**src/rtl/fft_stream_framer.sv**
```systemverilog
// Frames a continuous complex sample stream into FRAME_LEN-sample AXI-Stream frames for fft_core.
// Issues a config beat before streaming and on direction changes; zero-pads an open frame on stop.
module fft_stream_framer #(
    parameter int DATA_W    = 16,
    parameter int FRAME_LEN = 128,
    parameter int CFG_W     = 8,
    parameter int CNT_W     = 16
) (
    input  logic                aclk,
    input  logic                areset,
    input  logic                enable,
    input  logic                fwd_inv,
    input  logic                s_in_tvalid,
    output logic                s_in_tready,
    input  logic [2*DATA_W-1:0] s_in_tdata,
    output logic                m_config_tvalid,
    input  logic                m_config_tready,
    output logic [CFG_W-1:0]    m_config_tdata,
    output logic                m_data_tvalid,
    input  logic                m_data_tready,
    output logic [2*DATA_W-1:0] m_data_tdata,
    output logic                m_data_tlast,
    output logic [CNT_W-1:0]    frame_count,
    output logic                busy
);
    localparam int              SW       = $clog2(FRAME_LEN);
    localparam int              DW       = 2 * DATA_W;
    localparam logic [SW-1:0]   LAST_IDX = SW'(FRAME_LEN - 1);

    typedef enum logic [1:0] {S_IDLE, S_CFG, S_STREAM, S_PAD} state_t;

    state_t           r_state;
    state_t           w_state_nxt;
    logic [SW-1:0]    r_cnt;
    logic             r_fwd_inv_lat;
    logic [CNT_W-1:0] r_frame_cnt;

    // Skid buffer: head entry drives the output port directly, skid entry holds overflow.
    logic [1:0]       r_occ;
    logic [DW-1:0]    r_head_data;
    logic [DW-1:0]    r_skid_data;
    logic             r_head_last;
    logic             r_skid_last;

    logic             w_space;
    logic             w_rd;
    logic             w_wr;
    logic             w_wr_last;
    logic             w_at_start;
    logic             w_latch;
    logic [DW-1:0]    w_wr_data;

    // NOTE: every signal written here gets a default first, so no path can infer a latch.
    always_comb begin
        w_space     = (r_occ != 2'd2) || m_data_tready;
        w_rd        = (r_occ != 2'd0) && m_data_tready;
        w_wr_last   = (r_cnt == LAST_IDX);
        w_at_start  = (r_cnt == '0);
        w_state_nxt = r_state;
        s_in_tready = 1'b0;
        w_wr        = 1'b0;
        w_wr_data   = '0;
        w_latch     = 1'b0;

        case (r_state)
            S_IDLE: begin
                if (enable) begin
                    w_latch     = 1'b1;
                    w_state_nxt = S_CFG;
                end
            end
            S_CFG: begin
                if (m_config_tready) w_state_nxt = S_STREAM;
            end
            S_STREAM: begin
                // A new frame is only opened when neither a stop nor a direction change is pending.
                s_in_tready = w_space && enable && (!w_at_start || (fwd_inv == r_fwd_inv_lat));
                w_wr        = s_in_tready && s_in_tvalid;
                w_wr_data   = s_in_tdata;
                if (w_at_start || (w_wr && w_wr_last)) begin
                    if (!enable) begin
                        w_state_nxt = S_IDLE;
                    end else if (fwd_inv != r_fwd_inv_lat) begin
                        w_latch     = 1'b1;
                        w_state_nxt = S_CFG;
                    end
                end else if (!enable) begin
                    w_state_nxt = S_PAD;
                end
            end
            S_PAD: begin
                w_wr = w_space;
                if (w_wr && w_wr_last) w_state_nxt = S_IDLE;
            end
            default: w_state_nxt = S_IDLE;
        endcase
    end

    // NOTE: sequential state uses non-blocking assignments so all registers update together.
    always_ff @(posedge aclk or posedge areset) begin
        if (areset) begin
            r_state       <= S_IDLE;
            r_cnt         <= '0;
            r_fwd_inv_lat <= 1'b1;
            r_frame_cnt   <= '0;
        end else begin
            r_state <= w_state_nxt;
            if (w_latch) r_fwd_inv_lat <= fwd_inv;
            if (w_wr) r_cnt <= w_wr_last ? '0 : r_cnt + 1'b1;
            if (w_rd && r_head_last) r_frame_cnt <= r_frame_cnt + 1'b1;
        end
    end

    // NOTE: buffer data is reset too, because the output ports it drives must read 0 in reset.
    always_ff @(posedge aclk or posedge areset) begin
        if (areset) begin
            r_occ       <= 2'd0;
            r_head_data <= '0;
            r_head_last <= 1'b0;
            r_skid_data <= '0;
            r_skid_last <= 1'b0;
        end else begin
            r_occ <= r_occ + {1'b0, w_wr} - {1'b0, w_rd};
            if (w_rd) begin
                if (r_occ == 2'd2) begin
                    r_head_data <= r_skid_data;
                    r_head_last <= r_skid_last;
                    if (w_wr) begin
                        r_skid_data <= w_wr_data;
                        r_skid_last <= w_wr_last;
                    end
                end else if (w_wr) begin
                    r_head_data <= w_wr_data;
                    r_head_last <= w_wr_last;
                end
            end else if (w_wr) begin
                if (r_occ == 2'd0) begin
                    r_head_data <= w_wr_data;
                    r_head_last <= w_wr_last;
                end else begin
                    r_skid_data <= w_wr_data;
                    r_skid_last <= w_wr_last;
                end
            end
        end
    end

    assign m_config_tvalid = (r_state == S_CFG);
    assign m_config_tdata  = {{(CFG_W-1){1'b0}}, r_fwd_inv_lat & m_config_tvalid};
    assign m_data_tvalid   = (r_occ != 2'd0);
    assign m_data_tdata    = r_head_data;
    assign m_data_tlast    = r_head_last;
    assign frame_count     = r_frame_cnt;
    assign busy            = (r_state != S_IDLE) || (r_occ != 2'd0);

endmodule

```
**config.mk**
```make
export PLATFORM = ihp-sg13g2
export DESIGN_NAME = fft_stream_framer
export DESIGN_NICKNAME = d
export VERILOG_FILES = /design/src/rtl/fft_stream_framer.sv
export SDC_FILE = /design/constraint.sdc
export NUM_CORES = 1
export LEC_CHECK = 0
export ABC_AREA = 1
export BUFFER_PORTS_ARGS = -buffer_cell sg13g2_buf_2
export CORE_UTILIZATION = 35
export CTS_CLUSTER_DIAMETER = 150
export DETAILED_ROUTE_END_ITERATION = 7
export PLACE_DENSITY_LB_ADDON = 0.12
export SLEW_MARGIN = 40
export SYNTH_ARGS = -nofsm -noshare
export SYNTH_HDL_FRONTEND = slang
export SYNTH_SLANG_ARGS = --single-unit
```
**constraint.sdc**
```tcl
create_clock -name aclk -period 2.9 [get_ports aclk]
set_input_delay 0.145 -clock aclk [delete_from_list [all_inputs] [get_ports aclk]]
set_output_delay 0.145 -clock aclk [all_outputs]
set_load 0.01 [all_outputs]
```
* After elaboration in Yosys (flattened, before gate mapping)
Cells that the tools add are included.
** Storage, ports and cells
- Bits in registers :: 94
- Input port bits :: 39
- Output and inout bits :: 61
- Word-level logic and storage cells :: 88
** Operators by class
- Add/sub/neg operators :: 4
- Equality and inequality tests :: 16
- Multiplexer cells :: 35
- Bitwise operators :: 1
- Reductions and logical operators :: 23
** Operator list (number)
- $mux W32 :: 10
- $add A16 B1 Y16 const B :: 1
- $mux W1 :: 14
- $mux W2 :: 7
- $ne A2 B2 Y1 const B :: 5
- $reduce_bool A2 Y1 :: 5
- $pmux W2 S4 :: 1
- $add A7 B1 Y7 const B :: 1
- $eq A7 B7 Y1 const B :: 1
- $logic_and A1 B1 Y1 :: 7
- $logic_not A7 Y1 :: 1
- $mux W7 :: 1
- $eq A2 B2 Y1 const B :: 3
- $ne A3 B3 Y1 const B :: 2
- $reduce_and A5 Y1 :: 1
- $logic_not A2 Y1 :: 2
- $logic_or A1 B1 Y1 :: 4
- $ne A2 B1 Y1 const B :: 2
- $pmux W1 S2 :: 2
- $reduce_and A4 Y1 :: 1
- $reduce_and A3 Y1 :: 1
- $add A2 B1 Y2 :: 1
- $eq A2 B1 Y1 const B :: 1
- $sub A2 B1 Y2 :: 1
- 4 further kinds :: 4

* Longest topological paths before layout
Gate-level depths: netlist (run 1).
- Depth in word-level cells :: 9
- Gate-level depth with buffers :: 13
- Gate-level depth less buffers :: 13

* Worst setup path after synthesis (run 1)
No wires, ideal clock.
- Kind :: reg2reg
- Start point :: reg r_head_last, in the netlist m_data_tlast
- End point :: reg r_frame_cnt[15], in the netlist frame_count[15]
- Setup time :: 0.123 ns
- Arrival :: 1.224 ns
- Data required time :: 2.777 ns
- Slack :: 1.553 ns
- Cell stages (with the launch flop) :: 9
- Buffers on the path :: 0
- Period minus slack after synthesis :: 1.347 ns
- Cell sequence :: dfrbpq_1 nand2_2 nor3_2 nand2_2 nor3_2 nand4_1 nor3_2 nand3_1 xnor2_1
** On the way
- Word-level cells in the longest chain between the ends :: 1
** Ends and longest elaborated chain
- start: declaration :: RTL line 42 : logic r_head_last;
- start signal: assignment :: RTL line 127 : r_head_last <= r_skid_last;
- start signal: assignment :: RTL line 134 : r_head_last <= w_wr_last;
- start signal: assignment :: RTL line 139 : r_head_last <= w_wr_last;
- $logic_and A1 B1 Y1 :: RTL line 110 : if (w_rd && r_head_last) r_frame_cnt <= r_frame_cnt + 1'b1;
- end signal: assignment :: RTL line 110
- end: declaration :: RTL line 36 : logic [CNT_W-1:0] r_frame_cnt;
Every way passes these cells.
A chain may end at the register's enable or synchronous reset.

* Worst setup path in the final report (run 1)
- Start point :: reg r_cnt[0]
- End point :: reg r_head_data[10], in the netlist m_data_tdata[10]
** On the way
- Word-level cells in the longest chain between the ends :: 8
- Elaborated cells between the ends (all ways) :: 9
- Those cells by class :: mux (1); reduce/logical (8)
** Ends and longest elaborated chain
- start: declaration :: RTL line 34 : logic [SW-1:0] r_cnt;
- start signal: assignment :: RTL line 109 : if (w_wr) r_cnt <= w_wr_last ? '0 : r_cnt + 1'b1;
- $logic_not A7 Y1 (*) :: RTL line 58 : w_at_start = (r_cnt == '0);
- $logic_not A1 Y1 (*) :: RTL line 77 : s_in_tready = w_space && enable && (!w_at_start || (fwd_inv == r_fwd_inv_lat));
- $logic_or A1 B1 Y1 (*) :: RTL line 77
- $logic_and A1 B1 Y1 (*) :: RTL line 77
- $logic_and A1 B1 Y1 (*) :: RTL line 78 : w_wr = s_in_tready && s_in_tvalid;
- $pmux W1 S2 (*) :: RTL line 65 : case (r_state)
- $reduce_bool A2 Y1 (no line)
- $reduce_and A3 Y1 (no line) (*)
- end signal: assignment :: RTL line 126 : r_head_data <= r_skid_data;
- end signal: assignment :: RTL line 133 : r_head_data <= w_wr_data;
- end signal: assignment :: RTL line 138 : r_head_data <= w_wr_data;
- end: declaration :: RTL line 40 : logic [DW-1:0] r_head_data;
Mark *: on every way between the ends. The rest lies on a longest branch, timed or not.

==> results of run 1 <==
-- critical path: cells and delay by family (launching register included) --
| family | cells | cell delay, ps |
|---|---|---|
| AO/OA/AOI/OAI | 1 | 420 |
| buffers and inverters | 1 | 310 |
| flip-flops | 1 | 220 |
| multiplexers | 1 | 210 |
| AND/OR/NAND/NOR | 6 | 420 |
-- worst max path at each step --
stage	from	endpoint	slack [ps]
after CTS	r_cnt[0]	m_data_tdata[2]	1100
after floorplan	areset	frame_count[0]	930
after global routing	r_cnt[0]	m_data_tdata[10]	920
final	r_cnt[0]	m_data_tdata[10]	1190
after global placement	r_cnt[0]	m_data_tdata[2]	1100
after detailed placement	r_cnt[0]	m_data_tdata[10]	1120
-- flip-flops by register name (all words and copies together) (netlist names) --
| signal | cells |
|---|---|
| r_skid_data | 32 |
| r_cnt | 7 |
| m_data_tlast | 1 |
| r_state | 2 |
| r_skid_last | 1 |
| m_data_tdata | 32 |
| r_fwd_inv_lat | 1 |
| frame_count | 16 |
| r_occ | 2 |
-- power breakdown --
part	switching, mW	total, mW	internal [mW]
Combinational	0.613	1.14	0.526
Sequential	0.136	2.51	2.38
Clock	0.383	1.21	0.827
-- cell usage after synthesis, drive strengths merged --
cell / n
and3: 1
nand2: 32
a21o: 2
nand3: 41
nand4: 5
nor4: 1
o21ai: 43
dfrbpq: 94
xnor2: 11
nor3: 5
nor2b: 3
xor2: 6
mux2: 32
and2: 2
nor2: 19
nand2b: 2
buf: 32
a21oi: 70
inv: 56
tielo: 1
-- kinds of logic (layout without fill, tap and decap cells) --
group	Yosys count	in the layout	share of synthesized area, %
muxes	32	32	7.260
buffers and inverters	88	218	6.828
xor gates and xnor gates	17	17	3.085
other	1	7	0.09074
DFF	94	94	57.58
and+or+nand+nor	111	111	12.02
AOI/OAI and AO/OA	115	115	13.14
-- layer usage --
| metal | GRT usage [%] | vias up | wire, um |
|---|---|---|---|
| Metal2 | 13.38 | 1506 | 7409 |
| Metal4 | 0 | 0 | 70 |
| Metal1 | - | 1870 | - |
| Metal3 | 10.14 | 22 | 7100 |
| Metal5 | 0 | - | 0 |
-- through the flow --
step	util (%)	hold WS (ps)	cells	setup slack (ps)
finish	43.99	40.44	594	1187
global route	43.99	25.92	594	924.2
CTS	43.99	16.50	594	1103
detailed placement	40.49	272.3	574	1117
global placement	40.49	270.7	574	1104
floorplan	-	226.7	464	925.6
-- area by class of cell --
cell class	count	share of cell area (%)
repair buffers	143	12.42
clock buffers	17	7.667
clock inverters	2	0.1114
multi-input cells	275	29.05
inverters	56	3.119
tie cells	7	0.5198
flip-flops and latches	94	47.11
-- timing repair --
action,4_1_cts,5_1_grt
endpoints found under the hold margin,1,0
hold buffers,1,0
setup buffers,0,0
-- cell usage in the layout (no fill, tap or decap), types with 11 or more instances in the layout --
cell type	instances
dfrbpq_1	94
buf_2	92
a21oi_1	70
inv_1	58
buf_1	50
o21ai_1	43
nand3_1	41
mux2_1	32
nand2_1	29
nor2_1	19
buf_16	16
xnor2_1	11
==> impl_metrics.yaml, run 1 <==
status:
  status: "finished with violations"
  violations: "fanout limit"
setup_path:
  end_kind: "flop"
  worstPathRequired_ps: 3080
  reg2reg_to: "m_data_tdata[10]"
  r2r_start: "r_cnt[0]"
  cpPeakStageDelay_ps: 420
  slowest_stage: "o21ai_1"
  worstSetupPathType: "flop to flop"
  path_max_fanout: 8
  r2r_slack_ps: 1190
  crit_path_cell_trace: "nor2_1, nand2_1, nor2_1, nand2_1, nand4_1, nand2_2, o21ai_1, buf_1, mux2_1"
  crit_path_start_kind: "flop"
  rr_worst_depth: 9
  arrival_ps: 1890
cts:
  numClockSinks: 94
  root_buffer: "buf_8"
  cts_resized: 0
  clockBufferDepth: 2
  cts_tree: "built"
  clk_latency_ps: 300
  numCtsBuffers: 17
  clk_pin_slew_worst_paths_ps: 30
  htree_num_levels: 4
sta:
  report.final.slew_viol_count: 0
  worst-slew-pin-transition_ps: 517.3
  drv_fanout: 1
  setup_viol: 0
  max_freq_ghz: 0.5838
  rsz0062_at_grt: "false"
  finalHoldViolations: 0
  fin_worst_skew_ps: 7.315
  fin_tns_setup_ps: 0
  relSlewSlack_pct: 79.37
  fin_crit_sh_pct: 59.06
  min_period_ps: 1713
floorplan:
  rows: 39
  dieArea_um2: 34660
  ios: 100
  initial_core_util_pct: 36.00
  n_tap_cell: 0
  die_h_um: 186.2
  core_region_area_um2: 22220
  die_w_um: 186.2
global_route:
  grt_pass1_vias: 3684
  grt_pass1_wl_um: 22970
  grt-ovfl-total: 0
  antenna_found_initial: 0
  grt_max_degree: 17
  grt_use_total_pct: 5.807
drt:
  drtAntennaViolNets: 0
  drt_first_iter_violations: 171
  route.final.wire_length_um: 14580
  wl_per_cell_um: 24.55
  avgViaCountPerCell: 5.721
  vias: 3398
  route.detailed.drc: 0
  drtPass1Iterations: 4
synth:
  syn_area_per_cell_um2: 17.46
  ys_seq_area_share_pct: 57.58
  synth_cells: 458
  synth-seq-cells: 94
  synth_area_leaders: "dfrbpq_1 (58%), a21oi_1 (7.9%), mux2_1 (7.3%)"
  ys_types: 23
  syn-cell-area_um2: 7998
  synth_warnings: 1
  yosysTopAreaCell: "dfrbpq_1"
  synth.top_cell.area_share_pct: 57.58
pwr:
  totalPowerFinal_mw: 4.861
  ir_worst_vdd_mv: 4.445
  p_leak_nw: 830.8
  power.density_nw_per_um2: 497.4
worst_hold_path:
  hold_depth: 3
  min_to: "r_skid_data[23]"
  hold_path_startpoint: "s_in_tdata[23]"
  hp-class: "input pin to flop"
finish:
  regArea_um2: 4605
  diodes: 0
  fin_area_um2: 9774
  multiInputGateArea_um2: 2840
  num-fill-cells: 1367
  drive_gt1_share_pct: 19.36
  syn2layout_area_growth_pct: 22.21
  nets: 633
placement:
  port_buffers: 92
  hpwlAfterDp_um: 11670
  gp_congestion: 0.5232
  place_area_um2: 8998
flow_run:
  maxCapViolations: 0
No activity file was read; power rests on OpenSTA's default activity.
==> run 2: changes to the inputs <==
- clock period: 2.9 -> 1.75 ns (I/O delays scaled with it)
==> run 2 against run 1 <==
Compared with the run above: highest routed layer unchanged; the run still ends with fanout limit unresolved; clock power rose by 65%; utilization rose by 2.8 points; critical path depth did not move; die area did not move.
==> impl_metrics.yaml, run 2 (same netlist as run 1, synthesis figures left out) <==
global_route:
  grt_pass1_vias: 3750
  grt_pass1_wl_um: 23520
  grt_max_degree: 17
  grt_use_total_pct: 6.006
  antenna_found_initial: 0
  grt-ovfl-total: 0
floorplan:
  core_region_area_um2: 22220
  n_tap_cell: 0
  die_h_um: 186.2
  ios: 100
  die_w_um: 186.2
  dieArea_um2: 34660
  initial_core_util_pct: 36.00
  rows: 39
finish:
  regArea_um2: 4605
  multiInputGateArea_um2: 2840
  drive_gt1_share_pct: 20.03
  nets: 673
  diodes: 0
  syn2layout_area_growth_pct: 29.88
  num-fill-cells: 1321
  final_util_pct: 46.75
  layout_commonest_cell: "buf_2"
  mostFrequentLayoutCells: "buf_2 (101), dfrbpq_1 (94), a21oi_1 (70)"
cts:
  cts_resized: 0
  cts_tree: "built"
  root_buffer: "buf_8"
  clockBufferDepth: 2
  clk_latency_ps: 300
  htree_num_levels: 4
  numClockSinks: 94
  postCtsSetupBuffers: 0
  numCtsBuffers: 17
  clk_pin_slew_worst_paths_ps: 30
setup_path:
  arrival_ps: 1770
  worstPathRequired_ps: 1930
  worstSetupPathType: "flop to flop"
  rr_worst_depth: 9
  path_max_fanout: 8
  end_kind: "flop"
  crit_path_start_kind: "flop"
  r2r_slack_ps: 160
sta:
  max_freq_ghz: 0.6309
  relSlewSlack_pct: 90.83
  rsz0062_at_grt: "false"
  fin_tns_setup_ps: 0
  min_period_ps: 1585
  fin_worst_skew_ps: 2.945
  setup_viol: 0
  fin_crit_sh_pct: 90.58
  finalHoldViolations: 0
  whs_ps: 61.42
  report.final.slew_viol_count: 0
  worst-slew-pin-transition_ps: 230.0
  drv_fanout: 1
drt:
  drtAntennaViolNets: 0
  drt_first_iter_violations: 111
  route.final.wire_length_um: 14800
  wl_per_cell_um: 23.34
  wl_metal3_um: 6920
  wl_metal4_um: 89
  drt-metal2-wl_um: 7785
  route.detailed.drc: 0
  drtPass1Iterations: 4
  avgViaCountPerCell: 5.539
  vias: 3512
status:
  violations: "fanout limit"
  status: "finished with violations"
placement:
  gp_congestion: 0.5208
  hpwlAfterDp_um: 11600
  port_buffers: 92
worst_hold_path:
  hold_depth: 4
  hp-class: "input pin to flop"
pwr:
  p_leak_nw: 807.9
  ir_worst_vdd_mv: 16.36
  power.density_nw_per_um2: 782.4
flow_run:
  maxCapViolations: 0
-- run 2: changes by cell type in the layout (fill, tap and decap cells not counted), sizes merged --
| cell | change |
|---|---|
| buf | +8 |
| dlygate4sd3 | +32 |
-- run 2: final cells by class --
| cell class | count | area share (%) |
|---|---|---|
| sequential | 94 | 44.33 |
| multi-input combinational | 275 | 27.34 |
| timing repair buffer | 183 | 17.57 |
| clock buffer | 17 | 7.214 |
| inverter | 56 | 2.952 |
| tie | 7 | 0.4891 |
| clock inverter | 2 | 0.1048 |
-- run 2: timing repair --
action                                 CTS  global route
hold buffers                            33             0
endpoints found under the hold margin   33             0
setup endpoints to repair                0             0
-- run 2: path summary, 6_finish.rpt --
check / start / endpoint
max in group asynchronous: areset / r_fwd_inv_lat
setup / recovery: r_occ[1] / m_data_tdata[4]
hold reg to reg: frame_count[15] / frame_count[15]
setup reg to reg: r_occ[1] / m_data_tdata[4]
hold / removal: m_data_tready / frame_count[0]
min in group asynchronous: areset / m_data_tdata[30]
-- run 2: stage by stage --
| step | area (um^2) | setup WS [ps] | instances | power, mW |
|---|---|---|---|---|
| final | 10390 | 164.9 | 634 | 8.128 |
| after global routing | 10390 | 8.394 | 634 | 8.563 |
| after CTS | 10390 | 161.9 | 634 | 8.206 |
| after detailed placement | 9088 | 167.1 | 582 | 6.139 |
| after global placement | 9088 | 178.6 | 582 | 6.115 |
| after floorplan | 8043 | 403.5 | 464 | 5.496 |
-- run 2: per-layer routing --
| metal | share of wire, % | GRT usage (%) |
|---|---|---|
| Metal2 | 53 | 14.40 |
| Metal3 | 47 | 10.05 |
| Metal4 | 0.60 | 0 |
| Metal5 | 0 | 0 |
-- run 2: worst max-delay path, stage by stage (launching register included) --
cell and delay (ps):
dfrbpq_1 200, inv_1 50, nor2_1 150, a21oi_1 150
nand4_1 90, nand2_2 70, o21ai_1 190, buf_1 200
buf_2 190, mux2_1 180
-- run 2: report_power, final --
part	total [mW]	switching, mW	internal [mW]
combinational	1.97	1.03	0.938
clock	2.00	0.627	1.37
sequential	4.16	0.224	3.94
==> run 3: changes to the inputs <==
- CORE_UTILIZATION: 35 -> 45
==> run 3 against run 2 <==
Compared with the run above: the run still ends with fanout limit unresolved; total power shrank 9.7%; non-clock buffer count is the same; cell count is the same; register-to-register slack gained 40 ps; clock skew is essentially flat; sequential share of layout area grew 1.6 points; routed wire length shrank 1.5%; critical path depth shrank 1; fmax grew 2.4%; critical path type unchanged; largest cell class unchanged; highest routed layer unchanged.
==> impl_metrics.yaml, run 3 (same netlist as run 1, synthesis figures left out) <==
status:
  status: "finished with violations"
  violations: "fanout limit"
setup_path:
  worstSetupPathDepth: 8
  cpMostUsedCell: "nor3_2"
  reg2reg_to: "frame_count[15]"
  end_kind: "flop"
  path_max_fanout: 5
  arrival_ps: 1760
  critPathLaunch: "r_occ[0]"
  critPathBufInv: 0
  worstPathRequired_ps: 1960
  crit_path_end: "frame_count[15]"
  crit_path_start_kind: "flop"
  cpPeakStageDelay_ps: 260
  crit_family: "simple AND/OR/NAND/NOR gates"
  worstSetupPathType: "flop to flop"
  crit_path_cell_trace: "nor2_1, nor3_2, nand2_2, nor3_2, nand4_1, nor3_2, nand3_1, xnor2_1"
  slowest_stage: "nand4_1"
  r2r_slack_ps: 200
  rr_worst_depth: 8
  r2r_start: "r_occ[0]"
cts:
  postCtsHoldBufs: 33
  numCtsBuffers: 17
  root_buffer: "buf_4"
  clk_latency_ps: 330
  clockBufferDepth: 2
  htree_num_levels: 4
  cts_resized: 0
  cts_tree: "built"
  postCtsSetupBuffers: 0
  clk_pin_slew_worst_paths_ps: 40
  numClockSinks: 94
sta:
  fin_crit_sh_pct: 88.46
  setup_viol: 0
  min_period_ps: 1548
  fin_tns_setup_ps: 0
  relSlewSlack_pct: 90.11
  fin_worst_skew_ps: 2.638
  worst-slew-pin-transition_ps: 247.9
  report.final.slew_viol_count: 0
  max_freq_ghz: 0.6460
  finalHoldViolations: 0
  rsz0062_at_grt: "false"
  drv_fanout: 1
floorplan:
  n_tap_cell: 0
  ios: 100
  die_h_um: 168.3
  initial_core_util_pct: 46.80
  dieArea_um2: 28330
  core_region_area_um2: 17090
  die_w_um: 168.3
  rows: 34
finish:
  num-fill-cells: 919
  final_util_pct: 58.63
  layout_commonest_cell: "buf_2"
  diodes: 0
  regArea_um2: 4605
  drive_gt1_share_pct: 19.56
  multiInputGateArea_um2: 2840
  syn2layout_area_growth_pct: 25.27
  mostFrequentLayoutCells: "buf_2 (99), dfrbpq_1 (94), a21oi_1 (70)"
  nets: 673
flow_run:
  maxCapViolations: 0
worst_hold_path:
  hp-class: "input pin to async pin"
global_route:
  grt_max_degree: 17
  grt-ovfl-total: 0
  grt_pass1_vias: 3792
  grt_pass1_wl_um: 23330
  grt_use_total_pct: 7.128
  antenna_found_initial: 0
placement:
  hpwlAfterDp_um: 11370
  port_buffers: 92
  gp_congestion: 0.5307
drt:
  drtPass1Iterations: 4
  avgViaCountPerCell: 5.584
  vias: 3540
  wl_per_cell_um: 22.98
  drtAntennaViolNets: 0
  drt_first_iter_violations: 152
  route.detailed.drc: 0
  route.final.wire_length_um: 14570
pwr:
  power.density_nw_per_um2: 732.4
  ir_worst_vdd_mv: 8.185
  p_leak_nw: 504.6
## run 3: how the worst min path moves through the flow
stage / startpoint / endpoint / slack [ps] / cells after the start
2_1_floorplan: fwd_inv / r_fwd_inv_lat / 170 / 1
3_3_place_gp: fwd_inv / r_fwd_inv_lat / 250 / 2
3_5_place_dp: fwd_inv / r_fwd_inv_lat / 250 / 2
4_1_cts: areset / frame_count[10] / 9 / 2
5_1_grt: areset / frame_count[10] / 0.8 / 2
6_report: areset / frame_count[10] / 20 / 2
## run 3: report_power, final
group,switching [mW],internal [mW]
registers,0.226,3.93
clock network,0.514,0.692
logic,1.04,0.937
## run 3: routing by layer
layer   global-route usage (%)  routed length (um)  part of all wire, %  up-vias
Metal1                       -                   -                    -     1946
Metal2                   16.78                7565                   52     1559
Metal3                   12.14                6879                   47       35
Metal4                 0.06424                 123                 0.84        0
Metal5                       0                   0                    0        -
## run 3: final cells by class
type	instances	share of cell area (%)
Sequential cell	94	45.96
Multi-Input combinational cell	275	28.34
Timing Repair Buffer	183	18.11
Clock buffer	17	3.912
Inverter	56	3.060
Tie cell	7	0.5071
Clock inverter	2	0.1087
## run 3: metrics by stage
step | cells | hold slack (ps) | area (um^2) | setup slack (ps) | total power, mW
after global routing | 634 | 0.8449 | 10020 | 24.05 | 7.753
final | 634 | 23.08 | 10020 | 202.0 | 7.338
after floorplan | 464 | 169.2 | 8043 | 403.5 | 5.496
after CTS | 634 | 8.780 | 10020 | 193.1 | 7.409
after detailed placement | 582 | 254.1 | 9077 | 205.1 | 6.140
after global placement | 582 | 249.8 | 9077 | 275.6 | 6.094
